Note: the PDK is modified. The flow below ran on ASAP7 with modified .lib files, in which the cells' delays, pin capacitances and power were randomly rescaled. The results are therefore not those of the original ASAP7. The other PDK files (.lef, .gds, wire RC) are unchanged.

[src/rtl/running_high_event_logger.sv]
`default_nettype none
// ============================================================================
// Module      : running_high_event_logger
// Description : Watches the running-high stream and logs every change of the
//               maximum as a {direction, timestamp, value} event. Events are
//               buffered in a first-word fall-through FIFO and drained through
//               a valid/ready handshake.
// Revision    : 1.0 - initial release
// ----------------------------------------------------------------------------
// Ports
//   clk         in   clock, rising edge
//   reset_n     in   asynchronous active-low reset
//   high_in     in   running-high sample, one per cycle
//   evt_valid   out  FIFO head holds an event
//   evt_ready   in   consumer accepts head event
//   evt_value   out  new maximum of head event
//   evt_dir     out  1 = rise, 0 = fall
//   evt_ts      out  cycle timestamp of head event
//   fifo_count  out  number of queued events
//   overflow    out  sticky: an event was dropped (FIFO full)
//   clear_ovf   in   synchronous clear of overflow
//   drop_count  out  saturating dropped-event counter
//                    (only with RUNNING_HIGH_EVT_DROPCNT_EN defined)
// Optional macro: RUNNING_HIGH_EVT_DROPCNT_EN
// ============================================================================
module running_high_event_logger #(
   parameter int WIDTH      = 4,
   parameter int TS_WIDTH   = 8,
   parameter int FIFO_DEPTH = 4,
   parameter int WARMUP     = 4
) (
   input  logic                            clk,
   input  logic                            reset_n,
   input  logic [WIDTH-1:0]                high_in,
   output logic                            evt_valid,
   input  logic                            evt_ready,
   output logic [WIDTH-1:0]                evt_value,
   output logic                            evt_dir,
   output logic [TS_WIDTH-1:0]             evt_ts,
   output logic [$clog2(FIFO_DEPTH):0]     fifo_count,
   output logic                            overflow,
`ifdef RUNNING_HIGH_EVT_DROPCNT_EN
   output logic [7:0]                      drop_count,
`endif
   input  logic                            clear_ovf
);

   localparam int c_PTR_W  = $clog2(FIFO_DEPTH);
   localparam int c_CNT_W  = c_PTR_W + 1;
   localparam int c_WARM_W = (WARMUP > 0) ? $clog2(WARMUP + 1) : 1;
   localparam int c_ENT_W  = 1 + TS_WIDTH + WIDTH;

   logic [TS_WIDTH-1:0] r_ts_cnt;
   logic [c_WARM_W-1:0] r_warm_cnt;
   logic [WIDTH-1:0]    r_prev_high;
   logic [c_PTR_W-1:0]  r_wr_ptr;
   logic [c_PTR_W-1:0]  r_rd_ptr;
   logic [c_CNT_W-1:0]  r_count;
   logic                r_overflow;
   logic [c_ENT_W-1:0]  r_mem [FIFO_DEPTH];

   logic                w_det_en;
   logic                w_change;
   logic                w_full;
   logic                w_pop;
   logic                w_push;
   logic                w_drop;
   logic [c_ENT_W-1:0]  w_head;

   assign w_det_en = (r_warm_cnt == c_WARM_W'(WARMUP));
   assign w_change = w_det_en && (high_in != r_prev_high);
   assign w_full   = (r_count == c_CNT_W'(FIFO_DEPTH));
   assign w_pop    = (r_count != '0) && evt_ready;
   // A full FIFO can still accept a new entry when the head leaves this cycle.
   assign w_push   = w_change && (!w_full || w_pop);
   assign w_drop   = w_change && w_full && !w_pop;

   // Entry layout: {dir, ts, value}
   assign w_head     = r_mem[r_rd_ptr];
   assign evt_dir    = w_head[c_ENT_W-1];
   assign evt_ts     = w_head[TS_WIDTH+WIDTH-1:WIDTH];
   assign evt_value  = w_head[WIDTH-1:0];
   assign evt_valid  = (r_count != '0);
   assign fifo_count = r_count;
   assign overflow   = r_overflow;

   always_ff @(posedge clk or negedge reset_n) begin
      if (!reset_n) begin
         r_ts_cnt    <= '0;
         r_warm_cnt  <= '0;
         r_prev_high <= '0;
         r_wr_ptr    <= '0;
         r_rd_ptr    <= '0;
         r_count     <= '0;
         r_overflow  <= 1'b0;
         for (int i = 0; i < FIFO_DEPTH; i++) begin
            r_mem[i] <= '0;
         end
      end else begin
         r_ts_cnt    <= r_ts_cnt + TS_WIDTH'(1);
         r_prev_high <= high_in;
         if (!w_det_en) begin
            r_warm_cnt <= r_warm_cnt + c_WARM_W'(1);
         end

         if (w_push) begin
            r_mem[r_wr_ptr] <= {(high_in > r_prev_high), r_ts_cnt, high_in};
            r_wr_ptr        <= r_wr_ptr + c_PTR_W'(1);
         end
         if (w_pop) begin
            r_rd_ptr <= r_rd_ptr + c_PTR_W'(1);
         end
         if (w_push && !w_pop) begin
            r_count <= r_count + c_CNT_W'(1);
         end else if (w_pop && !w_push) begin
            r_count <= r_count - c_CNT_W'(1);
         end

         // A new drop takes priority over a simultaneous clear.
         if (w_drop) begin
            r_overflow <= 1'b1;
         end else if (clear_ovf) begin
            r_overflow <= 1'b0;
         end
      end
   end

`ifdef RUNNING_HIGH_EVT_DROPCNT_EN
   logic [7:0] r_drop_count;

   assign drop_count = r_drop_count;

   always_ff @(posedge clk or negedge reset_n) begin
      if (!reset_n) begin
         r_drop_count <= '0;
      end else if (clear_ovf) begin
         r_drop_count <= w_drop ? 8'd1 : 8'd0;
      end else if (w_drop && (r_drop_count != 8'hFF)) begin
         r_drop_count <= r_drop_count + 8'd1;
      end
   end
`endif

endmodule
`default_nettype wire
[config.mk]
export PLATFORM = asap7
export DESIGN_NAME = running_high_event_logger
export DESIGN_NICKNAME = d
export VERILOG_FILES = /design/src/rtl/running_high_event_logger.sv
export SDC_FILE = /design/constraint.sdc
export NUM_CORES = 1
export LEC_CHECK = 0
export ABC_CLOCK_PERIOD_IN_PS = 590
export BUFFER_PORTS_ARGS = -buffer_cell BUFx2_ASAP7_75t_R
export CORE_ASPECT_RATIO = 0.9
export CORE_UTILIZATION = 55
export CORNER = TC
export CTS_CLUSTER_DIAMETER = 30
export DETAILED_ROUTE_END_ITERATION = 7
export PLACE_DENSITY = 0.85
export SLEW_MARGIN = 25
export SYNTH_ARGS = -nofsm -noshare
export SYNTH_HDL_FRONTEND = slang
export SYNTH_SLANG_ARGS = --single-unit
export TC_NLDM_LIB_FILES = /design/modified/asap7sc7p5t_AO_RVT_TT_nldm_211120.lib /design/modified/asap7sc7p5t_INVBUF_RVT_TT_nldm_220122.lib /design/modified/asap7sc7p5t_OA_RVT_TT_nldm_211120.lib /design/modified/asap7sc7p5t_SIMPLE_RVT_TT_nldm_211120.lib /design/modified/asap7sc7p5t_SEQ_RVT_TT_nldm_220123.lib
[constraint.sdc]
# times in ps, capacitances in fF
create_clock -name clk -period 590 [get_ports clk]
set_input_delay 118 -clock clk [delete_from_list [all_inputs] [get_ports clk]]
set_output_delay 118 -clock clk [all_outputs]
set_load 2 [all_outputs]
[asap7_excerpts/config.mk]
# From asap7/config.mk (excerpt)
# A value set with ?= is a default, which the design's own settings replace.
export DONT_USE_CELLS          = *x1p*_ASAP7* *xp*_ASAP7*
export DONT_USE_CELLS          += SDF* ICG*
export MIN_ROUTING_LAYER       ?= M2
export MIN_CLK_ROUTING_LAYER   ?= M4
export MAX_ROUTING_LAYER       ?= M7
[asap7_excerpts/tech.lef]
# From asap7/lef/asap7_tech_1x_201209.lef (excerpt)
LAYER M2
  TYPE ROUTING ;
  DIRECTION HORIZONTAL ;
  WIDTH 0.018 ;
  PITCH 0.045 0.036 ;
END M2
LAYER M3
  TYPE ROUTING ;
  DIRECTION VERTICAL ;
  PITCH 0.036 ;
  WIDTH 0.018 ;
END M3
LAYER M4
  TYPE ROUTING ;
  DIRECTION HORIZONTAL ;
  PITCH 0.048 ;
  WIDTH 0.024 ;
END M4
LAYER M5
  TYPE ROUTING ;
  DIRECTION VERTICAL ;
  PITCH 0.048 ;
  WIDTH 0.024 ;
END M5
LAYER M6
  TYPE ROUTING ;
  DIRECTION HORIZONTAL ;
  PITCH 0.064 ;
  WIDTH 0.032 ;
END M6
LAYER M7
  TYPE ROUTING ;
  DIRECTION VERTICAL ;
  PITCH 0.064 ;
  WIDTH 0.032 ;
  TYPE ROUTING ;
  DIRECTION VERTICAL ;
END M7
# From asap7/lef/asap7sc7p5t_28_R_1x_220121a.lef (excerpt)
SITE asap7sc7p5t
  CLASS CORE ;
  SIZE 0.054 BY 0.270 ;
END asap7sc7p5t
[asap7_excerpts/setRC.tcl]
# From asap7/setRC.tcl (excerpt)
# kohm/um and fF/um, for estimates until the routed wires are extracted.
set_layer_rc -layer M2 -resistance 4.62311E-02 -capacitance 1.84542E-01
set_layer_rc -layer M3 -resistance 3.63251E-02 -capacitance 1.53955E-01
set_layer_rc -layer M4 -resistance 2.03083E-02 -capacitance 1.89434E-01
set_layer_rc -layer M5 -resistance 1.93005E-02 -capacitance 1.71593E-01
set_layer_rc -layer M6 -resistance 1.18619E-02 -capacitance 1.76146E-01
set_layer_rc -layer M7 -resistance 1.25311E-02 -capacitance 1.47030E-01
set_wire_rc -signal -resistance 3.23151E-02 -capacitance 1.73323E-01
set_wire_rc -clock -resistance 5.13971E-02 -capacitance 1.44549E-01
[asap7_excerpts/modified/cells.lib]
/* modified .lib: these are not the original PDK's values */
/* An excerpt, not the whole library; the values are the modified ones that the flow read. It holds,
   for a selection of cell families, the type with the most total area after synthesis of the first
   run. Some cells of the worst setup path after layout of the first run are included. Some of that
   path's arcs have their delay table, with only the index points near the path's slews and loads.
   Of an arc's conditions, only those that set its delay on the path are kept. The other tables are
   samples, cut to their first index points. Units and nominal conditions, the same in each file,
   are given once. Everything else is left out. */
/* /design/modified/asap7sc7p5t_AO_RVT_TT_nldm_211120.lib (modified) */
library (asap7sc7p5t_AO_RVT_TT_nldm_211120) {
  delay_model : table_lookup;
  capacitive_load_unit (1,ff);
  leakage_power_unit : "1pW";
  time_unit : "1ps";
  voltage_unit : "1V";
  nom_voltage : 0.7;
  lu_table_template (delay_template_7x7_x1) {
    variable_1 : input_net_transition;
    variable_2 : total_output_net_capacitance;
  }
  power_lut_template (power_template_7x7_x1) {
    variable_1 : input_transition_time;
    variable_2 : total_output_net_capacitance;
  }
  cell (AO21x1_ASAP7_75t_R) {
    area : 0.08748;
    leakage_power () {
      value : 186.853;
    }
    pin (Y) {
      direction : output;
      function : "(A1 * A2) + (B)";
      timing () {
        related_pin : "B";
        timing_sense : positive_unate;
        timing_type : combinational;
        when : "(!A1 * A2)";
        cell_fall (delay_template_7x7_x1) {
          index_1 ("20, 40, 80");
          index_2 ("0.72, 1.44");
          values ( \
            "25.6021, 28.7545", \
            "30.0994, 33.3581", \
            "36.555, 39.9648" \
          );
        }
      }
      internal_power () {
        related_pin : "B";
        when : "(!A1 * !A2)";
        rise_power (power_template_7x7_x1) {
          index_1 ("5, 10, 20");
          index_2 ("0.72, 1.44, 2.88");
          values ( \
            "0.0737826, 0.076742, 0.0791648", \
            "0.0707458, 0.073538, 0.0760499", \
            "0.0677703, 0.0701236, 0.0732935" \
          );
        }
      }
    }
    pin (A1) {
      direction : input;
      capacitance : 0.600507;
      rise_capacitance : 0.600507;
      fall_capacitance : 0.591277;
    }
    pin (A2) {
      direction : input;
      capacitance : 0.615622;
      rise_capacitance : 0.615622;
      fall_capacitance : 0.615179;
    }
    pin (B) {
      direction : input;
      capacitance : 0.616396;
      rise_capacitance : 0.609671;
      fall_capacitance : 0.616396;
    }
  }
}
/* /design/modified/asap7sc7p5t_INVBUF_RVT_TT_nldm_220122.lib (modified) */
library (asap7sc7p5t_INVBUF_RVT_TT_nldm_211120) {
  lu_table_template (delay_template_7x7_x1) {
    variable_1 : input_net_transition;
    variable_2 : total_output_net_capacitance;
  }
  cell (BUFx10_ASAP7_75t_R) {
    area : 0.20412;
    pin (Y) {
      direction : output;
      function : "A";
      timing () {
        related_pin : "A";
        timing_sense : positive_unate;
        timing_type : combinational;
        cell_fall (delay_template_7x7_x1) {
          index_1 ("40, 80, 160");
          index_2 ("23.04, 46.08");
          values ( \
            "80.7231, 96.9477", \
            "102.184, 118.747", \
            "131.819, 149.187" \
          );
        }
      }
    }
    pin (A) {
      direction : input;
      capacitance : 1.43626;
      rise_capacitance : 1.43626;
      fall_capacitance : 1.43601;
    }
  }
  cell (BUFx12f_ASAP7_75t_R) {
    area : 0.26244;
    leakage_power () {
      value : 1514.31;
    }
    pin (Y) {
      direction : output;
      function : "A";
    }
    pin (A) {
      direction : input;
      capacitance : 2.78803;
      rise_capacitance : 2.78803;
      fall_capacitance : 2.78628;
    }
  }
  cell (BUFx3_ASAP7_75t_R) {
    area : 0.08748;
    pin (Y) {
      direction : output;
      function : "A";
      timing () {
        related_pin : "A";
        timing_sense : positive_unate;
        timing_type : combinational;
        cell_fall (delay_template_7x7_x1) {
          index_1 ("5, 10, 20");
          index_2 ("1.44, 2.88");
          values ( \
            "31.9478, 36.2241", \
            "35.1992, 39.4875", \
            "42.2832, 46.5339" \
          );
        }
      }
    }
    pin (A) {
      direction : input;
      capacitance : 0.749212;
      rise_capacitance : 0.749212;
      fall_capacitance : 0.749184;
    }
  }
  cell (INVx1_ASAP7_75t_R) {
    area : 0.04374;
    leakage_power () {
      value : 101.806;
    }
    pin (Y) {
      direction : output;
      function : "!A";
      timing () {
        related_pin : "A";
        timing_sense : negative_unate;
        timing_type : combinational;
        cell_rise (delay_template_7x7_x1) {
          index_1 ("5, 10");
          index_2 ("0.72, 1.44");
          values ( \
            "9.4628, 13.4825", \
            "11.9181, 15.9138" \
          );
        }
      }
    }
    pin (A) {
      direction : input;
      capacitance : 0.681921;
      rise_capacitance : 0.681921;
      fall_capacitance : 0.681612;
    }
  }
}
/* /design/modified/asap7sc7p5t_OA_RVT_TT_nldm_211120.lib (modified) */
library (asap7sc7p5t_OA_RVT_TT_nldm_211120) {
  lu_table_template (delay_template_7x7_x1) {
    variable_1 : input_net_transition;
    variable_2 : total_output_net_capacitance;
  }
  cell (OA211x2_ASAP7_75t_R) {
    area : 0.11664;
    leakage_power () {
      value : 329.568;
    }
    pin (Y) {
      direction : output;
      function : "(A1 * B * C) + (A2 * B * C)";
      timing () {
        related_pin : "A1";
        timing_sense : positive_unate;
        timing_type : combinational;
        cell_fall (delay_template_7x7_x1) {
          index_1 ("20, 40, 80");
          index_2 ("1.44, 2.88");
          values ( \
            "62.386, 69.3822", \
            "71.1786, 78.0841", \
            "85.6618, 92.9613" \
          );
        }
      }
    }
    pin (A1) {
      direction : input;
      capacitance : 0.405116;
      rise_capacitance : 0.400992;
      fall_capacitance : 0.405116;
    }
    pin (A2) {
      direction : input;
      capacitance : 0.429034;
      rise_capacitance : 0.42882;
      fall_capacitance : 0.429034;
    }
    pin (B) {
      direction : input;
      capacitance : 0.326864;
      rise_capacitance : 0.326864;
      fall_capacitance : 0.321666;
    }
    pin (C) {
      direction : input;
      capacitance : 0.335697;
      rise_capacitance : 0.335697;
      fall_capacitance : 0.32856;
    }
  }
}
/* /design/modified/asap7sc7p5t_SIMPLE_RVT_TT_nldm_211120.lib (modified) */
library (asap7sc7p5t_SIMPLE_RVT_TT_nldm_211120) {
  lu_table_template (delay_template_7x7_x1) {
    variable_1 : input_net_transition;
    variable_2 : total_output_net_capacitance;
  }
  power_lut_template (power_template_7x7_x1) {
    variable_1 : input_transition_time;
    variable_2 : total_output_net_capacitance;
  }
  cell (AND2x2_ASAP7_75t_R) {
    area : 0.08748;
    leakage_power () {
      value : 215.692;
    }
    pin (Y) {
      direction : output;
      function : "(A * B)";
      timing () {
        related_pin : "A";
        timing_sense : positive_unate;
        timing_type : combinational;
        cell_rise (delay_template_7x7_x1) {
          index_1 ("5, 10");
          index_2 ("1.44, 2.88");
          values ( \
            "37.0848, 43.9232", \
            "39.3965, 46.2143" \
          );
        }
      }
    }
    pin (A) {
      direction : input;
      capacitance : 0.454326;
      rise_capacitance : 0.454326;
      fall_capacitance : 0.441897;
    }
    pin (B) {
      direction : input;
      capacitance : 0.494743;
      rise_capacitance : 0.494463;
      fall_capacitance : 0.494743;
    }
  }
  cell (MAJx2_ASAP7_75t_R) {
    area : 0.13122;
    leakage_power () {
      value : 503.401;
    }
    pin (Y) {
      direction : output;
      function : "(A * B) + (A * C) + (B * C)";
      timing () {
        related_pin : "A";
        timing_sense : positive_unate;
        timing_type : combinational;
        cell_rise (delay_template_7x7_x1) {
          index_1 ("5, 10");
          index_2 ("1.44, 2.88");
          values ( \
            "27.6943, 32.6085", \
            "29.5794, 34.4839" \
          );
        }
      }
    }
    pin (A) {
      direction : input;
      capacitance : 0.543832;
      rise_capacitance : 0.543501;
      fall_capacitance : 0.543832;
    }
    pin (B) {
      direction : input;
      capacitance : 1.02622;
      rise_capacitance : 1.01808;
      fall_capacitance : 1.02622;
    }
    pin (C) {
      direction : input;
      capacitance : 0.872699;
      rise_capacitance : 0.872699;
      fall_capacitance : 0.871942;
    }
  }
  cell (NAND2x1_ASAP7_75t_R) {
    area : 0.08748;
    leakage_power () {
      value : 187.945;
    }
    pin (Y) {
      direction : output;
      function : "(!A) + (!B)";
      timing () {
        related_pin : "A";
        timing_sense : negative_unate;
        timing_type : combinational;
        cell_rise (delay_template_7x7_x1) {
          index_1 ("5, 10, 20");
          index_2 ("0.72, 1.44, 2.88");
          values ( \
            "12.0374, 15.4759, 22.1824", \
            "14.0273, 17.5786, 24.2628", \
            "18.2708, 21.7552, 28.5222" \
          );
        }
      }
      internal_power () {
        related_pin : "B";
        rise_power (power_template_7x7_x1) {
          index_1 ("5, 10");
          index_2 ("0.72, 1.44, 2.88");
          values ( \
            "0.162872, 0.169351, 0.174598", \
            "0.156464, 0.16154, 0.167412" \
          );
        }
      }
    }
    pin (A) {
      direction : input;
      capacitance : 1.20802;
      rise_capacitance : 1.20802;
      fall_capacitance : 1.16384;
    }
    pin (B) {
      direction : input;
      capacitance : 1.2082;
      rise_capacitance : 1.20639;
      fall_capacitance : 1.2082;
    }
  }
  cell (NOR2x1_ASAP7_75t_R) {
    area : 0.08748;
    leakage_power () {
      value : 147.713;
    }
    pin (Y) {
      direction : output;
      function : "(!A * !B)";
      timing () {
        related_pin : "A";
        timing_sense : negative_unate;
        timing_type : combinational;
        cell_rise (delay_template_7x7_x1) {
          index_1 ("5, 10, 20");
          index_2 ("0.72, 1.44, 2.88");
          values ( \
            "15.8584, 20.6524, 30.0966", \
            "18.4276, 23.2594, 32.7527", \
            "22.5068, 27.8833, 37.4275" \
          );
        }
      }
    }
    pin (A) {
      direction : input;
      capacitance : 0.971319;
      rise_capacitance : 0.934831;
      fall_capacitance : 0.971319;
    }
    pin (B) {
      direction : input;
      capacitance : 0.986665;
      rise_capacitance : 0.986665;
      fall_capacitance : 0.984269;
    }
  }
  cell (OR3x1_ASAP7_75t_R) {
    area : 0.08748;
    leakage_power () {
      value : 211.403;
    }
    pin (Y) {
      direction : output;
      function : "(A) + (B) + (C)";
      timing () {
        related_pin : "A";
        timing_sense : positive_unate;
        timing_type : combinational;
        cell_rise (delay_template_7x7_x1) {
          index_1 ("5, 10");
          index_2 ("0.72, 1.44");
          values ( \
            "16.4978, 20.2926", \
            "18.5757, 22.3633" \
          );
        }
      }
    }
    pin (A) {
      direction : input;
      capacitance : 0.532358;
      rise_capacitance : 0.532358;
      fall_capacitance : 0.530471;
    }
    pin (B) {
      direction : input;
      capacitance : 0.497756;
      rise_capacitance : 0.487569;
      fall_capacitance : 0.497756;
    }
    pin (C) {
      direction : input;
      capacitance : 0.498013;
      rise_capacitance : 0.486876;
      fall_capacitance : 0.498013;
    }
  }
  cell (TIEHIx1_ASAP7_75t_R) {
    area : 0.04374;
    leakage_power () {
      value : 1.62214;
    }
    pin (H) {
      direction : output;
      function : "1";
    }
  }
  cell (XNOR2x2_ASAP7_75t_R) {
    area : 0.16038;
    leakage_power () {
      value : 331.152;
    }
    pin (Y) {
      direction : output;
      function : "(A * B) + (!A * !B)";
      timing () {
        related_pin : "A";
        timing_sense : positive_unate;
        timing_type : combinational;
        when : "B";
        cell_rise (delay_template_7x7_x1) {
          index_1 ("5, 10, 20");
          index_2 ("1.44, 2.88");
          values ( \
            "25.4723, 29.7711", \
            "26.8153, 31.1136", \
            "29.4304, 33.7144" \
          );
        }
      }
    }
    pin (A) {
      direction : input;
      capacitance : 0.84621;
      rise_capacitance : 0.842502;
      fall_capacitance : 0.84621;
    }
    pin (B) {
      direction : input;
      capacitance : 0.818103;
      rise_capacitance : 0.818103;
      fall_capacitance : 0.72712;
    }
  }
}
/* /design/modified/asap7sc7p5t_SEQ_RVT_TT_nldm_220123.lib (modified) */
library (asap7sc7p5t_SEQ_RVT_TT_nldm_220123) {
  lu_table_template (delay_template_7x7) {
    variable_1 : input_net_transition;
    variable_2 : total_output_net_capacitance;
  }
  power_lut_template (passive_power_template_7x1) {
    variable_1 : input_transition_time;
  }
  cell (DFFASRHQNx1_ASAP7_75t_R) {
    area : 0.37908;
    leakage_power () {
      value : 401.091;
    }
    pin (QN) {
      direction : output;
      function : "IQN";
      timing () {
        related_pin : "CLK";
        timing_sense : non_unate;
        timing_type : rising_edge;
        cell_fall (delay_template_7x7) {
          index_1 ("20, 40, 80, 160");
          index_2 ("0.72, 1.44, 2.88");
          values ( \
            "93.5379, 103.044, 117.859", \
            "102.76, 112.277, 127.097", \
            "116.125, 125.673, 140.497", \
            "134.49, 143.966, 158.769" \
          );
        }
      }
    }
    pin (CLK) {
      direction : input;
      capacitance : 0.462899;
      rise_capacitance : 0.462899;
      fall_capacitance : 0.461096;
      internal_power () {
        when : "(!D * !RESETN * !SETN * !QN)";
        rise_power (passive_power_template_7x1) {
          index_1 ("5, 10");
          values ( \
            "0.218951, 0.216569" \
          );
        }
      }
    }
    pin (D) {
      direction : input;
      capacitance : 0.561679;
      rise_capacitance : 0.561679;
      fall_capacitance : 0.558755;
    }
    pin (RESETN) {
      direction : input;
      capacitance : 0.73979;
      rise_capacitance : 0.73979;
      fall_capacitance : 0.737324;
    }
    pin (SETN) {
      direction : input;
      capacitance : 1.07945;
      rise_capacitance : 1.07724;
      fall_capacitance : 1.07945;
    }
    ff (IQN,IQNN) {
      clear : "!SETN";
      clocked_on : "CLK";
      next_state : "!D";
      preset : "!RESETN";
    }
  }
}
The following results are with the modified .lib, not the original.
# ---- The excerpt's cells in the synthesized netlist of the first run
# cell_type n total_area_um2
set synth_cell_usage {}
lappend synth_cell_usage {DFFASRHQNx1 75 28.431}
lappend synth_cell_usage {AO21x1 35 3.062}
lappend synth_cell_usage {NAND2x1 33 2.887}
lappend synth_cell_usage {NOR2x1 30 2.624}
lappend synth_cell_usage {AND2x2 29 2.537}
lappend synth_cell_usage {OA211x2 15 1.750}
lappend synth_cell_usage {INVx1 35 1.531}
lappend synth_cell_usage {XNOR2x2 9 1.443}
lappend synth_cell_usage {BUFx12f 4 1.050}
lappend synth_cell_usage {OR3x1 9 0.787}
lappend synth_cell_usage {MAJx2 2 0.262}
lappend synth_cell_usage {BUFx3 1 0.087}
lappend synth_cell_usage {TIEHIx1 1 0.044}
lappend synth_cell_usage {{types not in the excerpt (18)} 87 9.667}
lappend synth_cell_usage {{all cells} 365 56.162}

# ---- Slew, load and delay along the final worst setup path of the first run
# With extracted wires. A load is pins plus wire; the timer also models wire resistance, so a delay can differ from the table's value at that load.
dict set report layout_launch {
  kind {register to output}
  launch_clock_arrival_ps 140.2
}
# cell_type pins edge_in_out wire_delay_in_ps in_slew_ps load_fF arc_delay_ps out_arrival_ps
set layout_arcs {}
lappend layout_arcs {DFFASRHQNx1 {CLK to QN} {rise to fall} 0.0 74.8 2.84 138.3 278.5}
lappend layout_arcs {BUFx10 {A to Y} {fall to fall} 0.2 62.1 32.90 95.5 374.1}
lappend layout_arcs {OA211x2 {A1 to Y} {fall to fall} 11.0 74.4 0.91 80.9 466.0}
lappend layout_arcs {AO21x1 {B to Y} {fall to fall} 0.1 26.2 0.77 27.2 493.4}
lappend layout_arcs {BUFx3 {A to Y} {fall to fall} 0.0 11.9 2.13 38.5 531.9}
dict set report layout_capture {
  arrival_ps 532.1
  t_required_ps 472.0
  path_slack_ps -60.1
}

The following results are with the modified .lib, not the original.
==> impl_results.md, run 1 <==
- Reported net switching power: 301.2 µW
- Slowest CP cell: DFFASRHQNx1
- Skew final: 17.17 ps
- Routed len/inst: 1.810 µm
- Gate Count Post-Synth: 365
- Final Hold Slack: 13.09 ps
- Clock Latency Late Sink: 143 ps
- Min-delay worst type: input pin to flop
- Synthesized area: 56.16 µm²
- Gpl congestion: 0.5308
- Achievable frequency: 1.538 GHz
- Die width: 12.65 µm
- Clk slew on worst S/H paths: a little over 80 ps
- Gr usage total: 0.08256
- Reg power frac: 0.328
- Yosys warns: 1
- Critical Path Source Type: flop
- HPWL after DPL: 644.3 µm
- Clk pwr share: 0.141
- Final period demand of the worst path: around 650 ps
- Pin count of the biggest net entering global routing: 55
- Peak supply drop: approximately 0.0044 V
- Routed M4 length: roughly 120 µm
- Drc violations: 0
- Seq cells post-synth: 75
- Die Height: approximately 12 µm
- Ant. Diodes: 0
- P_int: around 400 µW
- Max-cap violations: 0
- Comb pwr share: 0.531
- Synth cell types: 31
- Reg2reg path depth: 5
- H-Tree Depth: 3
- RSZ-0062 raised after global routing: yes
- Total gr overflow: 0
- Die area: between 100 and 150 µm²
- Aggregate routed wire length: 1.001 mm
- Crit path max fanout: 36
- Final setup violation count: 13
- Fraction of layout cells with a size suffix above 1: 0.3333
- Core area: 100.0 µm²
- Power Density: 10,620 mW/mm²
- Routed length on M2: 344 µm
- Nets: 486
- Max-Slew Margin vs Limit: 0.1755
- Initial Util: 0.5615
- Worst Tran Pin Value: around 260 ps
- Pleak: roughly 0.072 µW
- Antenna Nets Post-Route: 0
- Row cnt: 35
- Crit path DAT: ~530 ps
- Most frequent cells in the layout: 75 x DFFASRHQNx1, 75 x TIEHIx1, 35 x INVx1, 35 x AO21x1, 33 x NAND2x1
- Num CTS Buffers: 9
- Failing checks: negative setup slack
- Status: finished with violations
- Final hold viol count: 0
- Post-Syn Area per Cell: 0.1539 µm²
- CTS tree: done
- CTS sink cnt: 75
- Vias in the first global route: approximately 3,300
- Non-Filler Instances: about 550
- Buffers on Ports: 25
- Async SR Flop Fraction: 1.000
- Vias per cell: 6.696
- Top_reg_cell synth: DFFASRHQNx1
- First-pass GRT wire length: 1.580 mm
- Cell count after placement: 523
- DRT iter0 DRCs: a little under 90
- Top-Level Pins: 26
- Net Sw Frac: 0.4354
- Total number of vias: 3,703
- M3 wire len: a little over 500 µm
- Root Buffer: BUFx2
- Final WS setup: -60.07 ps
- Final worst-path cycle share: 1.102
- Area growth from synthesis to layout: 15.94%
- CTS max path bufs: 2
- Kind of critical path: flop to output pin
- Sequential fraction of the synthesis area: 0.5062
- Endpoint kind of the worst setup timing path: output pin
- Max stage delay on crit path: 138 ps
- Hold Path Depth: 2
- Setup TNS: -715.8 ps
- Critical Path RT: ~470 ps
- Pre-antenna DRT Iters: 4
- Cells along the critical path: BUFx10 -> OA211x2 -> AO21x1 -> BUFx3
- Slew Viols, Final: 0
## sequential cells by signal, summed over array words and instances (netlist names)
name,cells
overflow,1
r_wr_ptr,2
r_rd_ptr,2
r_prev_high,4
r_warm_cnt,3
fifo_count,3
r_mem,52
r_ts_cnt,8
## critical path: cells and delay by family (launching register included)
family                 cells  cell delay, ps
flip-flops                 1             138
AO/OA/AOI/OAI              2             108
buffers and inverters      2             134
## per-stage QoR
stage	instance area, µm²	utilization	worst slack, ps	total power (µW)
global placement	61.63	0.6162	37.87	568.4
floorplan	59.40	-	56.41	534.5
CTS	63.98	0.6397	-57.23	681.8
detailed placement	61.63	0.6162	26.59	576.7
finish	65.11	0.6510	-60.07	691.8
global route	65.11	0.6510	-79.13	720.9
## power groups by stage
stage	sequential [µW]	clock [µW]	combinational [µW]
4_1_cts	226	97.5	359
2_1_floorplan	230	0	305
5_1_grt	230	103	388
3_5_place_dp	232	0	345
3_3_place_gp	230	0	338
6_report	227	97.4	367
## kinds of logic (layout without fill, tap and decap cells)
group,after synthesis,in the layout,synth area share
AOI/OAI and AO/OA,104,104,0.1906
other,1,75,0.0007788
adders and majority gates,2,2,0.004673
buffers and inverters,55,97,0.07295
DFF,75,75,0.5062
xor gates and xnor gates,15,15,0.04283
and+or+nand+nor,113,115,0.1820
## per-layer routing
layer | vias up | GRT usage | part of all wire
M1 | 1347 | - | -
M5 | 0 | 0.02380 | 0.023
M6 | 0 | 0 | 0
M4 | 28 | 0.01799 | 0.12
M3 | 273 | 0.1719 | 0.52
M2 | 2055 | 0.1909 | 0.34
M7 | - | 0 | 0
## cells in the mapped netlist, types with 2 or more instances
cell type	count	share of area
XNOR2x2	9	0.026
OR3x1	9	0.014
DFFASRHQNx1	75	0.51
AO21x1	35	0.055
OA211x2	15	0.031
AND3x1	2	0.0031
AO21x2	13	0.024
BUFx6f	4	0.010
BUFx12f	4	0.019
NAND2x1	33	0.051
BUFx2	10	0.013
AND4x2	4	0.0083
OA21x2	17	0.031
AND2x2	29	0.045
AOI21x1	17	0.035
NOR2x1	30	0.047
OAI21x1	5	0.010
MAJx2	2	0.0047
INVx1	35	0.027
XOR2x2	6	0.017
## worst paths after layout
path | slack (ps) | end | from
worst max-delay path | -60 | evt_ts[1] | r_rd_ptr[0]
worst min-delay path | 13 | r_prev_high[3] | high_in[3]
worst max register to register | 19 | r_mem[11] | r_warm_cnt[1]
worst min register to register | 89 | r_mem[31] | r_mem[31]
max in group asynchronous | 415 | r_mem[20] | reset_n
min in group asynchronous | 38 | r_mem[9] | reset_n
## layout make-up
class / instances / area, µm²
fillers: 513 / 34.90
clock buffers: 13 / 1.443
tie cells: 75 / 3.281
well taps: 70 / 2.041
multi-input cells: 236 / 23.87
repair buffers: 46 / 4.272
inverters: 35 / 1.531
clock inverters: 3 / 0.2479
flip-flops and latches: 75 / 28.43
## repair_timing
item                       CTS  global route
pin swaps                    1             1
setup buffers                2             2
resized for setup           10             4
setup endpoints to repair   14            19
gates cloned                 0             2
hold buffers                 4             2
hold endpoints to repair     4             9
(Power assumes the default switching activity.)
==> run 2: changes to the inputs <==
--- a/config.mk
+++ b/config.mk
@@ -5,7 +5,7 @@
 export SDC_FILE = /design/constraint.sdc
 export NUM_CORES = 1
 export LEC_CHECK = 0
-export ABC_CLOCK_PERIOD_IN_PS = 590
+export ABC_AREA = 1
 export BUFFER_PORTS_ARGS = -buffer_cell BUFx2_ASAP7_75t_R
 export CORE_ASPECT_RATIO = 0.9
 export CORE_UTILIZATION = 55
==> constraint.sdc (replaced) <==
# times in ps, capacitances in fF
create_clock -name clk -period 630 [get_ports clk]
set_input_delay 126 -clock clk [delete_from_list [all_inputs] [get_ports clk]]
set_output_delay 126 -clock clk [all_outputs]
set_load 2 [all_outputs]
The following results are with the modified .lib, not the original.
==> impl_results.md, run 2 <==
- Status: finished with violations (unchanged)
- Failing checks: negative setup slack (unchanged)
- Seq. cell area: 28.43 µm² (unchanged)
- Buffers on Ports: 25 (unchanged)
- Drc violations: 0 (unchanged)
- Xor/xnor share of the synthesized area: 0.04920 (was 0.04283)
- Achievable frequency: 1.502 GHz
- Clk pwr share: 0.159 (was 0.141)
- Adder-Cell Fraction of Synth Area: 0 (was 0.004673)
- Worst Tran Pin Value: 225.5 ps (was 263.9 ps)
- Final WS setup: -35.98 ps (was -60.07 ps)
- CP bufs+invs: 2 (unchanged)
- Die width: 12.89 µm (was 12.65 µm)
- Synth cell types: 28 (was 31)
- Power Density: 10,060 mW/mm² (was 10,620 mW/mm²)
- First-pass GRT wire length: 1.814 mm (was 1.580 mm)
- Slew Viols, Final: 0 (unchanged)
- Core area: 102.6 µm² (was 100.0 µm²)
- Endpoint kind of the worst setup timing path: output pin (unchanged)
- Max-cap violations: 0 (unchanged)
- Synth top area share: 0.4846 (was 0.5062)
- Final hold viol count: 0 (unchanged)
- Seq cells post-synth: 75 (unchanged)
- Largest Register: r_mem (unchanged)
- Gpl congestion: 0.5492 (was 0.5308)
- Layout fillers: 486 (was 513)
- Pleak: 0.07009 µW (was 0.07169 µW)
- Commonest non-fill, non-tap cell in the layout: NAND2x1
- Total number of vias: 3,884 (was 3,703)
- Reported net switching power: 324.3 µW (was 301.2 µW)
- Area of the multi-input gates: 26.52 µm² (was 23.87 µm²)
- Routed M4 length: 157 µm (was 116 µm)
- Yosys top cell by area: DFFASRHQNx1 (unchanged)
- Clk slew on worst S/H paths: 48 ps (was 81 ps)
- Synthesized area: 58.67 µm² (was 56.16 µm²)
- Simple-gate share of the synthesized area: 0.1988 (was 0.1820)
- Antenna Nets Post-Route: 0 (unchanged)
- Peak supply drop: 0.003767 V (was 0.004367 V)
- CTS sink cnt: 75 (unchanged)
- Min-delay worst type: input pin to async pin (was input pin to flop)
- Die area: 152.0 µm² (was 146.6 µm²)
- Routed len/inst: 1.981 µm (was 1.810 µm)
- Critical Path RT: 504 ps (was 472 ps)
- Net Sw Frac: 0.4780 (was 0.4354)
- Skew final: 9.518 ps (was 17.17 ps)
- Row cnt: 35 (unchanged)
- Area growth from synthesis to layout: 14.91% (was 15.94%)
- Post-synthesis compound-gate area fraction: 0.2040 (was 0.1906)
- Vias in the first global route: 3,569 (was 3,286)
- Synth area leaders: DFFASRHQNx1 48%, NAND2x1 13%, AO21x1 7.9% (was DFFASRHQNx1 51%, AO21x1 5.5%, NAND2x1 5.1%)
- Final Power: 678.3 µW (was 691.8 µW)
- Top_reg_cell synth: DFFASRHQNx1 (unchanged)
- Total gr overflow: 0 (unchanged)
- Reg power frac: 0.306 (was 0.328)
- Clock Latency Late Sink: 137 ps (was 143 ps)
- Final Util: 0.6573 (was 0.6510)
- Final worst-path cycle share: 1.057
- Max-Slew Margin vs Limit: 0.2954 (was 0.1755)
- Routed length on M2: 368 µm (was 344 µm)
- M3 wire len: 569 µm (was 516 µm)
- Regs by FF count: r_mem: 52 flops, r_ts_cnt: 8 flops, r_prev_high: 4 flops (unchanged)
- Vias per cell: 6.826 (was 6.696)
- Aggregate routed wire length: 1.127 mm (was 1.001 mm)
- Post-synth top cells: 86 x NAND2x1, 75 x DFFASRHQNx1, 53 x AO21x1, 34 x INVx1, 26 x OAI21x1 (was 75 x DFFASRHQNx1, 35 x AO21x1, 35 x INVx1, 33 x NAND2x1, 30 x NOR2x1)
- RSZ-0062 raised after global routing: yes (unchanged)
- CTS tree: done (unchanged)
- Async SR Flop Fraction: 1.000 (unchanged)
- Sequential fraction of the synthesis area: 0.4846 (was 0.5062)
- Combinational family with the most area after synthesis: compound AO/OA/AOI/OAI gates (unchanged)
- Die Height: 11.80 µm (was 11.59 µm)
- H-Tree Depth: 3 (unchanged)
- DRT iter0 DRCs: 144 (was 89)
- Most frequent cells in the layout: 86 x NAND2x1, 75 x DFFASRHQNx1, 75 x TIEHIx1 (was 75 x DFFASRHQNx1, 75 x TIEHIx1, 35 x INVx1, 35 x AO21x1, 33 x NAND2x1)
- Initial Util: 0.5720 (was 0.5615)
- Pre-antenna DRT Iters: 4 (unchanged)
- Root Buffer: BUFx4 (was BUFx2)
- Ant. Diodes: 0 (unchanged)
- Crit path max fanout: 7 (was 36)
- Fraction of layout cells with a size suffix above 1: 0.1884 (was 0.3333)
- Final period demand of the worst path: 666.0 ps
- CTS max path bufs: 2 (unchanged)
- Slowest CP cell: DFFASRHQNx1 (unchanged)
- Num CTS Buffers: 9 (unchanged)
- Cells along the critical path: BUFx4f -> OA21x2 -> AO32x1 -> BUFx2 (was BUFx10 -> OA211x2 -> AO21x1 -> BUFx3)
- Post-Syn Area per Cell: 0.1489 µm² (was 0.1539 µm²)
- Largest register FFs: 52 (unchanged)
- Crit path DAT: 540 ps (was 532 ps)
- Comb pwr share: 0.536 (was 0.531)
- Gate Count Post-Synth: 394 (was 365)
- Count leader, synth: NAND2x1 (was DFFASRHQNx1)
- Top-Level Pins: 26 (unchanged)
- Critical Path Source Type: flop (unchanged)
- Gr usage total: 0.09391 (was 0.08256)
- Top Family by Delay on Critical Path: flip-flops (unchanged)
- Nets: 502 (was 486)
- Final setup violation count: 13 (unchanged)
- Max stage delay on crit path: 165 ps (was 138 ps)
- Yosys warns: 1 (unchanged)
- Pin count of the biggest net entering global routing: 41 (was 55)
- HPWL after DPL: 776.2 µm (was 644.3 µm)
- P_int: 354.0 µW (was 390.6 µW)
- Kind of critical path: flop to output pin (unchanged)
[run 2: cell types whose count changed after synthesis, moves of 13 or more]
cell     change
OA211x2     -15
NAND2x1     +53
OAI21x1     +21
AO32x1      +13
AO21x1      +18
AO21x2      -13
AND2x2      -28
NOR2x1      -20
[run 2: cell families after synthesis]
group                  after synthesis
AND/OR/NAND/NOR                    124
AO/OA/AOI/OAI                      117
flip-flops                          75
buffers and inverters               59
XOR/XNOR                            18
other                                1
[run 2: cell type report]
type | count | share of cell area
flip-flops and latches | 75 | 0.4217
repair buffers | 35 | 0.04671
inverters | 39 | 0.02811
tie cells | 75 | 0.04866
multi-input cells | 259 | 0.3934
clock buffers | 13 | 0.02790
well taps | 70 | 0.03028
clock inverters | 3 | 0.003244
[run 2: worst reg2reg max path: cells and delay by family, from the launching register on]
kind                   cells  stage delay [ps]
and+or+nand+nor            3              205
buffers and inverters      1              136
DFF                        1              178
[run 2: timing repair]
item,in CTS,in global routing
setup buffers,0,0
hold endpoints to repair,0,2
cloned,2,0
hold buffers,0,2
setup endpoints to repair,13,13
resized for setup,15,0
pin swaps,16,2
[run 2: power by group through the flow]
stage | clock network (µW) | logic, µW | registers (µW)
2_1_floorplan | 0 | 294 | 201
3_3_place_gp | 0 | 345 | 207
3_5_place_dp | 0 | 349 | 209
4_1_cts | 108 | 364 | 207
5_1_grt | 112 | 382 | 210
6_report | 108 | 363 | 207
[run 2: worst paths after layout]
kind	slack, ps	depth (start not counted)	end	from
setup / recovery	-36	4	evt_ts[6]	r_rd_ptr[1]
hold / removal	5	1	r_ts_cnt[0]	reset_n
setup reg to reg	107	4	r_mem[27]	r_wr_ptr[1]
hold reg to reg	104	2	r_mem[39]	r_mem[39]
max in group asynchronous	448	2	r_mem[39]	reset_n
min in group clk	7	1	r_prev_high[0]	high_in[0]
[run 2: stage by stage]
| step | setup TNS [ps] | hold slack, ps | setup slack [ps] | cell area, µm² | instances |
|---|---|---|---|---|---|
| 2_1_floorplan | 0 | 91.50 | 157.3 | 61.91 | 468 |
| 3_3_place_gp | 0 | 105.8 | 73.75 | 64.65 | 549 |
| 3_5_place_dp | 0 | 106.2 | 64.51 | 64.66 | 549 |
| 4_1_cts | -389.9 | 2.146 | -36.66 | 67.27 | 567 |
| 5_1_grt | -579.0 | 1.419 | -52.23 | 67.42 | 569 |
| 6_report | -374.2 | 5.183 | -35.98 | 67.42 | 569 |
[run 2: layer usage]
layer | global-route usage | vias up | part of all wire
M7 | 0 | - | 0
M6 | 0 | 0 | 0.0018
M5 | 0.02426 | 3 | 0.025
M4 | 0.02757 | 33 | 0.14
M3 | 0.1881 | 304 | 0.50
M2 | 0.2210 | 2125 | 0.33
M1 | - | 1419 | -
==> run 3: changes to the inputs <==
--- a/config.mk
+++ b/config.mk
@@ -7,12 +7,14 @@
 export LEC_CHECK = 0
 export ABC_AREA = 1
 export BUFFER_PORTS_ARGS = -buffer_cell BUFx2_ASAP7_75t_R
+export CELL_PAD_IN_SITES_DETAIL_PLACEMENT = 1
+export CELL_PAD_IN_SITES_GLOBAL_PLACEMENT = 1
 export CORE_ASPECT_RATIO = 0.9
-export CORE_UTILIZATION = 55
+export CORE_UTILIZATION = 54
 export CORNER = TC
 export CTS_CLUSTER_DIAMETER = 30
 export DETAILED_ROUTE_END_ITERATION = 7
-export PLACE_DENSITY = 0.85
+export PLACE_DENSITY = 0.95
 export SLEW_MARGIN = 25
 export SYNTH_ARGS = -nofsm -noshare
 export SYNTH_HDL_FRONTEND = slang
==> constraint.sdc (replaced) <==
# times in ps, capacitances in fF
create_clock -name clk -period 855 [get_ports clk]
set_input_delay 171 -clock clk [delete_from_list [all_inputs] [get_ports clk]]
set_output_delay 171 -clock clk [all_outputs]
set_load 2 [all_outputs]
The following results are with the modified .lib, not the original.
==> impl_results.md, run 3 (same netlist as run 2, synthesis figures left out) <==
- Max-cap violations: 0 (unchanged)
- Worst Tran Pin Value: 215.0 ps (was 225.5 ps)
- Pleak: 0.06784 µW (was 0.07009 µW)
- H-Tree Depth: 3 (unchanged)
- Root Buffer: BUFx4 (unchanged)
- Die width: 12.99 µm (was 12.89 µm)
- Final worst-path cycle share: 0.8766
- Final Util: 0.6305 (was 0.6573)
- Slew Viols, Final: 0 (unchanged)
- Final WS setup: 105.5 ps (was -35.98 ps)
- Final setup violation count: 0 (was 13)
- Row cnt: 36 (was 35)
- Pin count of the biggest net entering global routing: 48 (was 41)
- DRT iter0 DRCs: 143 (was 144)
- Crit path DAT: 579 ps (was 540 ps)
- Num CTS Buffers: 9 (unchanged)
- Total number of vias: 4,057 (was 3,884)
- Gpl congestion: 0.5933 (was 0.5492)
- HPWL after DPL: 904.2 µm (was 776.2 µm)
- Kind of critical path: flop to output pin (unchanged)
- Vias per cell: 7.093 (was 6.826)
- Routed length on M2: 473 µm (was 368 µm)
- Ant. Diodes: 0 (unchanged)
- Initial Util: 0.5534 (was 0.5720)
- Final hold viol count: 0 (unchanged)
- Setup TNS: 0 ps (was -374.2 ps)
- Final Hold Slack: 51.31 ps (was 5.183 ps)
- Drc violations: 0 (unchanged)
- Die Height: 11.89 µm (was 11.80 µm)
- RSZ-0062 raised after global routing: no (was yes)
- Setup WS pre-CTS: 249.4 ps (was 64.51 ps)
- Gr usage total: 0.1015 (was 0.09391)
- Min-delay worst type: input pin to flop (was input pin to async pin)
- Post CTS Setup Buffer Count: 0 (unchanged)
- Regs by FF count: r_mem: 52 flops, r_ts_cnt: 8 flops, r_prev_high: 4 flops (unchanged)
- Core area: 106.0 µm² (was 102.6 µm²)
- Layout fillers: 777 (was 486)
- Post-Layout Inst Area: 66.85 µm² (was 67.42 µm²)
- Critical Path RT: 684 ps (was 504 ps)
- Achievable frequency: around 1.3 GHz
- Die area: 154.4 µm² (was 152.0 µm²)
- Area growth from synthesis to layout: 13.94% (was 14.91%)
- Buffers on Ports: 25 (unchanged)
- Antenna Nets Post-Route: 0 (unchanged)
- CTS Hold Bufs: 0 (unchanged)
- Placed cell areas: 65.04 µm² (was 64.66 µm²)
- Routed M4 length: 99 µm (was 157 µm)
- Power Density: 7236 mW/mm² (was 10,060 mW/mm²)
- Final period demand of the worst path: between 700 and 800 ps
- M3 wire len: 632 µm (was 569 µm)
- Fraction of layout cells with a size suffix above 1: 0.1880 (was 0.1884)
- Total gr overflow: 0 (unchanged)
- Crit path max fanout: 39 (was 7)
- Vias in the first global route: 3,666 (was 3,569)
- CTS resizes: 0 (was 15)
- Largest register FFs: 52 (unchanged)
- Pre-antenna DRT Iters: 4 (unchanged)
- CTS sink cnt: 75 (unchanged)
- First-pass GRT wire length: 1.973 mm (was 1.814 mm)
- Most frequent cells in the layout: 86 x NAND2x1, 75 x DFFASRHQNx1, 75 x TIEHIx1 (unchanged)
- Clock Latency Late Sink: 134 ps (was 137 ps)
- Critical Path Source Type: flop (unchanged)
- Aggregate routed wire length: 1.239 mm (was 1.127 mm)
- Status: completed (was finished with violations)
- Endpoint kind of the worst setup timing path: output pin (unchanged)
- Peak supply drop: 0.003393 V (was 0.003767 V)
- Largest Register: r_mem (unchanged)
- Commonest non-fill, non-tap cell in the layout: NAND2x1 (unchanged)
- Routed len/inst: 2.166 µm (was 1.981 µm)
- CTS max path bufs: 2 (unchanged)
- Skew final: 9.188 ps (was 9.518 ps)
- Clk slew on worst S/H paths: 45 ps (was 48 ps)
- Nets: 504 (was 502)
- Top-Level Pins: 26 (unchanged)
- CTS tree: done (unchanged)
- Max-Slew Margin vs Limit: 0.3280 (was 0.2954)
==> run 3: cell count changes in the layout (fill, tap and decap cells not counted), moves of 2 or more <==
cell / change
BUFx3: -5
BUFx2: +11
BUFx16f: -2
INVx3: -2
==> run 3: metrics by stage <==
| step | power (µW) | std cells |
|---|---|---|
| 2_1_floorplan | 364.7 | 468 |
| 3_3_place_gp | 403.9 | 549 |
| 3_5_place_dp | 416.4 | 555 |
| 6_report | 483.7 | 572 |
| 4_1_cts | 480.4 | 570 |
| 5_1_grt | 500.7 | 572 |
==> run 3: per-layer routing <==
metal	share of wire	track usage	up-vias
M6	0	0	0
M2	0.38	0.2532	2316
M5	0.027	0.02430	0
M3	0.51	0.2039	283
M1	-	-	1423
M4	0.080	0.01567	35
M7	0	0	-
==> run 3: cell type report <==
cell class | instances | area [µm²] | area share
Multi-Input combinational cell | 259 | 26.52 | 0.3967
Tap cell | 72 | 2.100 | 0.03141
Sequential cell | 75 | 28.43 | 0.4253
Inverter | 39 | 1.881 | 0.02814
Clock buffer | 14 | 1.560 | 0.02334
Timing Repair Buffer | 37 | 3.003 | 0.04493
Tie cell | 75 | 3.281 | 0.04907
Clock inverter | 1 | 0.07290 | 0.001091
==> run 3: path summary, 6_finish.rpt <==
check / from / end / slack, ps / cells past startpoint
setup reg to reg: r_wr_ptr[1] / r_mem[7] / 244 / 7
min in group asynchronous: reset_n / r_warm_cnt[0] / 66 / 1
hold reg to reg: overflow / overflow / 103 / 2
setup / recovery: r_rd_ptr[1] / evt_value[2] / 105 / 4
max in group asynchronous: reset_n / r_mem[33] / 570 / 2
hold / removal: high_in[0] / r_prev_high[0] / 51 / 1
==> run 3: report_power, final <==
group	total (µW)	switching, µW	internal [µW]
registers	152	34.1	118
clock network	64.7	34.7	29.9
logic	267	167	100
==> run 3: critical path, stage by stage (launching register included) <==
cell and delay (ps):
DFFASRHQNx1 113, BUFx4 138, OA21x2 95, AO32x1 40, BUFx2 47
